[src/rtl/multicycle_control.sv]
// Multicycle RISC-V main controller: 11-state Moore FSM with combinational
// ImmSrc/ALUControl decode and a branch-qualified PCWrite.
module multicycle_control (
   input  logic       clk,
   input  logic       reset,
   input  logic [6:0] op,
   input  logic [2:0] funct3,
   input  logic       funct7b5,
   input  logic       zero,
   output logic       PCWrite,
   output logic       AdrSrc,
   output logic       MemWrite,
   output logic       IRWrite,
   output logic       RegWrite,
   output logic [1:0] ResultSrc,
   output logic [1:0] ALUSrcA,
   output logic [1:0] ALUSrcB,
   output logic [1:0] ImmSrc,
   output logic [2:0] ALUControl,
   output logic [3:0] state
);

   typedef enum logic [3:0] {
      FETCH    = 4'd0,
      DECODE   = 4'd1,
      MEMADR   = 4'd2,
      MEMREAD  = 4'd3,
      MEMWB    = 4'd4,
      MEMWRITE = 4'd5,
      EXECUTER = 4'd6,
      EXECUTEI = 4'd7,
      ALUWB    = 4'd8,
      BEQ      = 4'd9,
      JAL      = 4'd10
   } state_t;

   localparam logic [6:0] OP_LOAD  = 7'b0000011;
   localparam logic [6:0] OP_STORE = 7'b0100011;
   localparam logic [6:0] OP_RTYPE = 7'b0110011;
   localparam logic [6:0] OP_ITYPE = 7'b0010011;
   localparam logic [6:0] OP_BEQ   = 7'b1100011;
   localparam logic [6:0] OP_JAL   = 7'b1101111;

   state_t     cur_state;
   state_t     nxt_state;
   logic [1:0] alu_op;
   logic       pc_update;
   logic       branch;

   // NOTE: sequential state uses non-blocking assignment so every register
   // samples pre-edge values; the async reset pulls FETCH in without a clock.
   always_ff @(posedge clk or posedge reset) begin
      if (reset) cur_state <= FETCH;
      else       cur_state <= nxt_state;
   end

   assign state = cur_state;

   // NOTE: every combinational output gets a default before the case so no
   // path leaves a signal unassigned and a latch is never inferred.
   always_comb begin
      nxt_state = FETCH;
      unique case (cur_state)
         FETCH:    nxt_state = DECODE;
         DECODE: begin
            case (op)
               OP_LOAD, OP_STORE: nxt_state = MEMADR;
               OP_RTYPE:          nxt_state = EXECUTER;
               OP_ITYPE:          nxt_state = EXECUTEI;
               OP_BEQ:            nxt_state = BEQ;
               OP_JAL:            nxt_state = JAL;
               default:           nxt_state = FETCH;
            endcase
         end
         MEMADR:   nxt_state = (op == OP_LOAD) ? MEMREAD : MEMWRITE;
         MEMREAD:  nxt_state = MEMWB;
         EXECUTER, EXECUTEI, JAL: nxt_state = ALUWB;
         default:  nxt_state = FETCH;
      endcase
   end

   always_comb begin
      AdrSrc    = 1'b0;
      MemWrite  = 1'b0;
      IRWrite   = 1'b0;
      RegWrite  = 1'b0;
      ResultSrc = 2'b00;
      ALUSrcA   = 2'b00;
      ALUSrcB   = 2'b00;
      alu_op    = 2'b00;
      pc_update = 1'b0;
      branch    = 1'b0;
      case (cur_state)
         FETCH: begin
            IRWrite   = 1'b1;
            ALUSrcB   = 2'b10;
            ResultSrc = 2'b10;
            pc_update = 1'b1;
         end
         DECODE: begin
            ALUSrcA = 2'b01;
            ALUSrcB = 2'b01;
         end
         MEMADR: begin
            ALUSrcA = 2'b10;
            ALUSrcB = 2'b01;
         end
         MEMREAD:  AdrSrc = 1'b1;
         MEMWB: begin
            ResultSrc = 2'b01;
            RegWrite  = 1'b1;
         end
         MEMWRITE: begin
            AdrSrc   = 1'b1;
            MemWrite = 1'b1;
         end
         EXECUTER: begin
            ALUSrcA = 2'b10;
            alu_op  = 2'b10;
         end
         EXECUTEI: begin
            ALUSrcA = 2'b10;
            ALUSrcB = 2'b01;
            alu_op  = 2'b10;
         end
         ALUWB:    RegWrite = 1'b1;
         BEQ: begin
            ALUSrcA = 2'b10;
            alu_op  = 2'b01;
            branch  = 1'b1;
         end
         JAL: begin
            ALUSrcA   = 2'b01;
            ALUSrcB   = 2'b10;
            pc_update = 1'b1;
         end
         default: ;
      endcase
   end

   // zero is combinational here so a taken beq updates the PC on the BEQ edge
   assign PCWrite = pc_update | (branch & zero);

   always_comb begin
      case (op)
         OP_STORE: ImmSrc = 2'b01;
         OP_BEQ:   ImmSrc = 2'b10;
         OP_JAL:   ImmSrc = 2'b11;
         default:  ImmSrc = 2'b00;
      endcase
   end

   always_comb begin
      ALUControl = 3'b000;
      case (alu_op)
         2'b01: ALUControl = 3'b001;
         2'b10: begin
            case (funct3)
               3'b000:  ALUControl = (op[5] & funct7b5) ? 3'b001 : 3'b000;
               3'b110:  ALUControl = 3'b011;
               3'b111:  ALUControl = 3'b010;
               default: ALUControl = 3'b000;
            endcase
         end
         default: ALUControl = 3'b000;
      endcase
   end

endmodule

[config.mk]
export PLATFORM = ihp-sg13g2
export DESIGN_NAME = multicycle_control
export DESIGN_NICKNAME = d
export VERILOG_FILES = /design/src/rtl/multicycle_control.sv
export SDC_FILE = /design/constraint.sdc
export NUM_CORES = 1
export LEC_CHECK = 0
export BUFFER_PORTS_ARGS = -buffer_cell sg13g2_buf_4
export CORE_AREA = 30 30 93 96
export DETAILED_ROUTE_END_ITERATION = 7
export DIE_AREA = 0 0 123 126
export SLEW_MARGIN = 20
export SYNTH_ARGS = -nofsm -noshare
export SYNTH_HDL_FRONTEND = slang
export SYNTH_SLANG_ARGS = --single-unit
[constraint.sdc]
create_clock -name clk -period 1.6 [get_ports clk]
set_clock_uncertainty 0.15 [all_clocks]
set_input_delay 0.16 -clock clk [delete_from_list [all_inputs] [get_ports clk]]
set_output_delay 0.16 -clock clk [all_outputs]
set_load 0.02 [all_outputs]
Yosys cells after proc, flatten, opt, wreduce, memory -nomap -nowiden. Index checks and enable logic that the tools add are counted. W data, S select, Z words.

Reductions and logical operators: 11. Bitwise operators: 3. Mux-type cells: 17. Equality and inequality tests: 20.

Operator list (number): $pmux W4 S5 (2); $pmux W2 S2 (5); $eq A4 B3 Y1 const B (4); $eq A7 B6 Y1 const B (2); $eq A7 B7 Y1 const B (2); $eq A4 B4 Y1 const B (3); $pmux W2 S3 (2); $reduce_or A2 Y1 (6); $eq A4 B2 Y1 const B (2); $eq A7 B2 Y1 const B (1); $eq A7 B5 Y1 const B (1); $mux W1 (7); $eq A3 B3 Y1 const B (2); $reduce_or A3 Y1 (2); $eq A4 B1 Y1 const B (1); $logic_not A4 Y1 (1); $reduce_or A4 Y1 (1); $logic_not A3 Y1 (1); $mux W3 (1); $and A1 B1 Y1 (2); $eq A2 B1 Y1 const B (1); $eq A2 B2 Y1 const B (1); $or A1 B1 Y1 (1).

Output and inout port bits: 20. Logic and storage cells: 52. Register bits after elaboration: 4. Input bits: 14.

Longest topological paths before layout. Gate-level depths: netlist of run 1.

Word-level depth: 5. Depth in mapped cells: 5. Depth with buffers taken out: 4.

Least setup slack after synthesis of run 1. OpenSTA, ideal clock, no wires.

Path kind: reg-to-output. From: register cur_state[1] (netlist: state[1]). To: output ResultSrc[1]. Stages on the path, launching flop included: 6. Path buffers: 2. Slack: 0.466 ns. Data arrival time: 0.824 ns. Data required time: 1.290 ns. Cells stage by stage: dfrbpq_1 -> buf_16 -> inv_1 -> nand2_1 -> nor2_1 -> buf_1.

Longest elaborated chain between the ends: 2. Elaborated cells between the ends (all ways): 3. Classes of those cells: eq/ne (1); mux (1); reduce/logical (1).

RTL lines: from (decl) (line 44) `state_t cur_state;`; from (signal assigned) (line 54) `else cur_state <= nxt_state;`; $eq A4 B3 Y1 or $logic_not A4 Y1 (tied branches) (line 93) `case (cur_state)`; $pmux W2 S2 * (line 93); to (decl) (line 15) `output logic [1:0] ResultSrc,`.

Every way passes the cells marked *; elsewhere a longest branch is shown, timed or not.

Worst setup path in the final report of run 1.
From: register cur_state[0] (netlist: state[0]). To: output ALUSrcB[0].

Longest elaborated chain between the ends: 3. Elaborated cells between the ends (all ways): 8. Classes of those cells: eq/ne (4); mux (1); reduce/logical (3).

RTL lines: $eq A4 B3 Y1, or another cell as far along (line 93); $reduce_or A3 Y1 (no line) or $reduce_or A2 Y1 (tied branches); $pmux W2 S2 * (line 93); to (decl) (line 17) `output logic [1:0] ALUSrcB,`.

Marked as above.

==> results of run 1 <==
## final timing paths
kind                            startpoint          to  slack, ps  cells past startpoint
worst max-delay path              state[0]  ALUSrcB[0]        250                      5
worst min register to register    state[2]    state[3]        230                      1
min in group asynchronous            reset    state[3]        140                      2
worst min-delay path                 op[4]    state[2]         60                      3
max in group asynchronous            reset    state[0]       1140                      2
worst max register to register    state[0]    state[1]        510                      5
## worst reg2reg max path: cells and delay by family, from the launching register on
kind	cells	stage delay, ps
buffers and inverters	1	160
AO/OA/AOI/OAI	2	120
flip-flops	1	240
AND/OR/NAND/NOR	2	280
## power groups by stage
stage	sequential, mW	combinational (mW)	clock [mW]
2_1_floorplan	0.185	0.183	0
4_1_cts	0.174	0.376	0.0649
3_3_place_gp	0.174	0.372	0
6_report	0.174	0.367	0.0634
5_1_grt	0.177	0.402	0.0709
3_5_place_dp	0.175	0.374	0
## layout by cell type (no fill, tap or decap), types with 2 or more instances in the layout
| cell | netlist | routed |
|---|---|---|
| buf_4 | 0 | 32 |
| a21oi_1 | 10 | 10 |
| nor2_1 | 7 | 7 |
| inv_1 | 6 | 6 |
| nor3_1 | 5 | 5 |
| o21ai_1 | 5 | 5 |
| nand2b_1 | 4 | 4 |
| nand2_1 | 4 | 4 |
| buf_1 | 2 | 4 |
| dfrbpq_1 | 4 | 4 |
| nand2b_2 | 3 | 3 |
| nor2b_1 | 3 | 3 |
| buf_2 | 1 | 3 |
| nor4_2 | 2 | 2 |
| or2_1 | 2 | 2 |
| nand4_1 | 2 | 2 |
| nor2b_2 | 2 | 2 |
| xor2_1 | 2 | 2 |
## final cells by class
| class | count | area, sq um |
|---|---|---|
| Fill cell | 277 | 2600 |
| Clock buffer | 3 | 27.2 |
| Multi-Input combinational cell | 63 | 651 |
| Timing Repair Buffer | 36 | 494 |
| Inverter | 6 | 32.7 |
| Sequential cell | 4 | 196 |
| Tie cell | 1 | 7.26 |
## logic make-up after synthesis
| logic type | after synthesis |
|---|---|
| simple gates | 41 |
| buf+inv | 11 |
| other cells | 1 |
| compound gates | 19 |
| xor+xnor | 3 |
| flops | 4 |
## per-layer routing
layer	share of wire, %	wire length (microns)	GRT usage (%)	vias to the layer above
Metal1	-	-	-	338
Metal2	54	1570	6.69	287
Metal3	46	1360	4.43	2
Metal4	0.24	7	0	0
Metal5	0	0	0	-
## through the flow
stage	utilization, %	cell area, sq um
6_report	35.1	1410
3_5_place_dp	34.4	1380
5_1_grt	35.1	1410
4_1_cts	35.1	1410
2_1_floorplan	-	980
3_3_place_gp	34.4	1380
==> flow_metrics.env, run 1 <==
export IMPL_status="completed"
export IMPL_start_kind="flip-flop"
export IMPL_hold_class="in -> reg"
export IMPL_hpwl_mm=2.58
export IMPL_ys_ff_latch=4
export IMPL_pre_cts_slack_ps=413
export IMPL_whs_ps=64.9
export IMPL_yosys_most_used_dff="dfrbpq_1"
export IMPL_grt_antenna_before_repair=0
export IMPL_max_cap_viol_count=0
export IMPL_drive_gt1_share_pct=39.8
export IMPL_slowest_delay_ps=240
export IMPL_fin_crit_ps=1350
export IMPL_irDropWorstVdd_uv=987
export IMPL_crit_family="buffers and inverters"
export IMPL_dr_pass1_iters=3
export IMPL_synth_area_leaders="dfrbpq_1 (20%), a21oi_1 (9.3%), nor2_1 (5.2%), buf_16 (4.6%), nor3_1 (4.6%)"
export IMPL_coreArea_sq_um=4010
export IMPL_rsz0062_at_grt="no"
export IMPL_ant_nets=0
export IMPL_p_sw_mw=0.239
export IMPL_grt_pass1_wl_mm=4.47
export IMPL_cts_tree="built"
export IMPL_syn_area_per_cell_sq_um=12.4
export IMPL_seq_power_share_pct=28.7
export IMPL_crit_chain="buf_1 > nor2b_2 > o21ai_1 > a21oi_1 > buf_4"
export IMPL_routed_wl_mm=2.94
export IMPL_synthMuxAreaShare_pct=0
export IMPL_antenna_cells=0
export IMPL_drc=0
export IMPL_syn_area_sq_um=980
export IMPL_grt_start_max_net_pins=9
export IMPL_setup_viol=0
export IMPL_ctsHoldBuffers=0
export IMPL_largest_reg_flops=4
export IMPL_area_growth_pct=43.7
export IMPL_cts_buffer_depth=2
export IMPL_viasPerCell=5.55
export IMPL_grt_pass1_vias=665
export IMPL_slowest_stage="dfrbpq_1"
export IMPL_clk_pin_slew_ps=30
export IMPL_die_area_sq_um=15500
export IMPL_synth_compound_area_share_pct=19.3
export IMPL_yosysUniqueCellTypes=32
export IMPL_p_sw_share_pct=39.6
export IMPL_endpoint_kind="output pin"
export IMPL_cts_buffers=3
export IMPL_timing_fmax_mhz=743
export IMPL_grt_use_total_pct=2.71
export IMPL_ys_seq_area_share_pct=20.0
export IMPL_required_ps=1290
export IMPL_rows=17
export IMPL_clkPwrFrac_pct=10.5
export IMPL_num_tap_cells=0
export IMPL_slew_viol_final=0
export IMPL_setup_slack_ps=254
export IMPL_synthTopCellsByCount="a21oi_1 (10), nor2_1 (7), inv_1 (6), nor3_1 (5), o21ai_1 (5)"
export IMPL_grt_overflow=0
export IMPL_synth_cells=79
export IMPL_initial_core_util_pct=24.4
export IMPL_clk_latency_ps=140
export IMPL_wl_per_cell_microns=26.0
export IMPL_gp_congestion=0.532
export IMPL_ctsHtreeMaxLevel=1
export IMPL_nets=129
export IMPL_synth_comb_area_leader="simple AND/OR/NAND/NOR gates"
export IMPL_postCtsSetupRepairBufs=0
export IMPL_power_frac_comb_pct=60.8
export IMPL_vias=627
export IMPL_drv_fanout=0
export IMPL_placed_cells=110
export IMPL_die_x_microns=123
export IMPL_yosys_area_top_type="dfrbpq_1"
export IMPL_internal_power_mw=0.365
export IMPL_power_mw=0.605
export IMPL_cts_root_buf="buf_2"
export IMPL_synth_top_area_share_pct=20.0
export IMPL_synth_simple_area_share_pct=42.8
export IMPL_critPathBufInv=2
export IMPL_first_iter_violations=17
export IMPL_worst_pin_slew_ps=165
export IMPL_relSlewSlack_pct=93.4
export IMPL_worst_setup_path_type="reg -> out"
export IMPL_ios=34
export IMPL_synthesis_nets=93
export IMPL_tns_ps=0
export IMPL_hold_violations=0
export IMPL_die_h_microns=126
export IMPL_clock_sinks=4
export IMPL_cp_arrival_ps=1040
export IMPL_p_leak_nw=171
export IMPL_final_cell_count_no_fill=113
export IMPL_finalCritPeriodShare_pct=84.2
export IMPL_yosysWarnings=1
export IMPL_cts_resized=0
export IMPL_crit_fanout=6
export IMPL_yosysMostFrequentCell="a21oi_1"
export IMPL_power_density_nw_per_um2=429
export IMPL_yosys_area_share_xor_xnor_pct=4.44
export IMPL_io_buffers=32
No activity file was read; power rests on OpenSTA's default activity.
==> run 2: changes to the inputs <==
==> constraint.sdc (replaced) <==
create_clock -name clk -period 1.4 [get_ports clk]
set_clock_uncertainty 0.15 [all_clocks]
set_input_delay 0.14 -clock clk [delete_from_list [all_inputs] [get_ports clk]]
set_output_delay 0.14 -clock clk [all_outputs]
set_load 0.02 [all_outputs]
==> run 2 against run 1 <==
Against the previous run:
- flip-flop and latch count did not move
- hold slack got worse by 16 ps
- die area did not move
- critical path type unchanged
- critical endpoint is now ALUSrcA[0]
==> flow_metrics.env, run 2 (synthesis gave the netlist of run 1 again) <==
export IMPL_die_area_sq_um=15500
export IMPL_drive_gt1_share_pct=39.8
export IMPL_endpoint_kind="output pin"
export IMPL_pre_cts_slack_ps=306
export IMPL_routed_wl_mm=3.09
export IMPL_required_ps=1110
export IMPL_ctsHoldBuffers=0
export IMPL_grt_pass1_vias=668
export IMPL_power_mw=0.692
export IMPL_first_iter_violations=33
export IMPL_io_buffers=32
export IMPL_relSlewSlack_pct=91.8
export IMPL_clk_latency_ps=140
export IMPL_clk_pin_slew_ps=30
export IMPL_dr_pass1_iters=4
export IMPL_wl_per_cell_microns=27.3
export IMPL_cts_buffer_depth=2
export IMPL_worstReg2RegEnd="state[2]"
export IMPL_r2r_cells=5
export IMPL_finalCritPeriodShare_pct=89.4
export IMPL_cp_arrival_ps=960
export IMPL_ios=34
export IMPL_slew_viol_final=0
export IMPL_antenna_cells=0
export IMPL_gp_congestion=0.529
export IMPL_reg2reg_from="state[0]"
export IMPL_fin_area_sq_um=1410
export IMPL_grt_pass1_wl_mm=4.74
export IMPL_area_growth_pct=43.7
export IMPL_die_h_microns=126
export IMPL_crit_path_start="state[0]"
export IMPL_ctsHtreeMaxLevel=1
export IMPL_grt_overflow=0
export IMPL_worst_setup_path_type="reg -> out"
export IMPL_drv_fanout=0
export IMPL_rows=17
export IMPL_critPathCapture="ALUSrcA[0]"
export IMPL_grt_busiest_layer="Metal2"
export IMPL_metal3_usage_pct=4.48
export IMPL_coreArea_sq_um=4010
export IMPL_viasPerCell=5.65
export IMPL_p_leak_nw=171
export IMPL_setup_slack_ps=149
export IMPL_grt_start_max_net_pins=9
export IMPL_hpwl_mm=2.71
export IMPL_vias=638
export IMPL_cts_buffers=3
export IMPL_start_kind="flip-flop"
export IMPL_max_cap_viol_count=0
export IMPL_ant_nets=0
export IMPL_timing_fmax_mhz=799
export IMPL_crit_fanout=7
export IMPL_timing_reg2reg_setup_slack_ps=310
export IMPL_fin_util_pct=35.1
export IMPL_setup_viol=0
export IMPL_power_density_nw_per_um2=492
export IMPL_worst_pin_slew_ps=206
export IMPL_metal4_usage_pct=0
export IMPL_largest_reg_flops=4
export IMPL_irDropWorstVdd_uv=3570
export IMPL_tns_ps=0
export IMPL_fin_crit_ps=1250
export IMPL_postCtsSetupRepairBufs=0
export IMPL_rsz0062_at_grt="no"
export IMPL_cts_root_buf="buf_2"
export IMPL_drc=0
export IMPL_nets=129
export IMPL_die_x_microns=123
export IMPL_clock_sinks=4
export IMPL_cts_resized=0
export IMPL_hold_violations=0
export IMPL_placed_cell_area_sq_um=1380
export IMPL_num_tap_cells=0
export IMPL_metal2_usage_pct=7.20
export IMPL_initial_core_util_pct=24.4
export IMPL_hold_class="in -> reg"
export IMPL_grt_antenna_before_repair=0
export IMPL_status="completed"
export IMPL_cts_tree="built"
export IMPL_final_cell_mix="buf_4 (32), a21oi_1 (10), nor2_1 (7)"
export IMPL_grt_use_total_pct=2.83
export IMPL_layout_commonest_cell="buf_4"
==> run 2: cell counts in the layout (fill, tap and decap cells not counted) <==
Identical to the previous run, type by type.
==> run 2: worst min path at each step <==
| stage | start | end | slack (ps) | cells past startpoint |
|---|---|---|---|---|
| 4_1_cts | op[3] | state[1] | 50 | 3 |
| 6_report | op[3] | state[1] | 50 | 3 |
| 3_5_place_dp | op[3] | state[1] | 200 | 3 |
| 2_1_floorplan | op[4] | state[2] | 100 | 2 |
| 5_1_grt | op[3] | state[1] | 50 | 3 |
| 3_3_place_gp | op[3] | state[1] | 200 | 3 |
==> run 2: power by group <==
part           total, mW  internal (mW)  switching (mW)
combinational      0.417          0.196           0.221
sequential         0.199          0.179          0.0199
clock             0.0762         0.0419          0.0341
total              0.692          0.417           0.275
==> run 2: per-layer routing <==
layer / part of all wire (%) / wire length [microns] / up-vias
Metal4: 3.1 / 95 / 0
Metal1: - / - / 340
Metal2: 54 / 1650 / 287
Metal3: 43 / 1340 / 11
Metal5: 0 / 0 / -
==> run 2: worst max-delay path: stages (launching register included) <==
cell and delay, ps:
dfrbpq_1 250, buf_1 150, nand2b_2 90, nor2_2 90, inv_1 40, a21oi_1 70
buf_4 120
==> run 2: area by class of cell <==
cell class                 instances  area, sq um
inverter                           6         32.7
tie                                1         7.26
sequential                         4          196
fill                             277         2600
clock buffer                       3         27.2
timing repair buffer              36          494
multi-input combinational         63          651
==> run 2: through the flow <==
stage / std cells / hold slack [ps]
floorplan: 79 / 98.1
global placement: 110 / 202
detailed placement: 110 / 203
CTS: 113 / 52.2
global route: 113 / 53.5
finish: 113 / 49.1
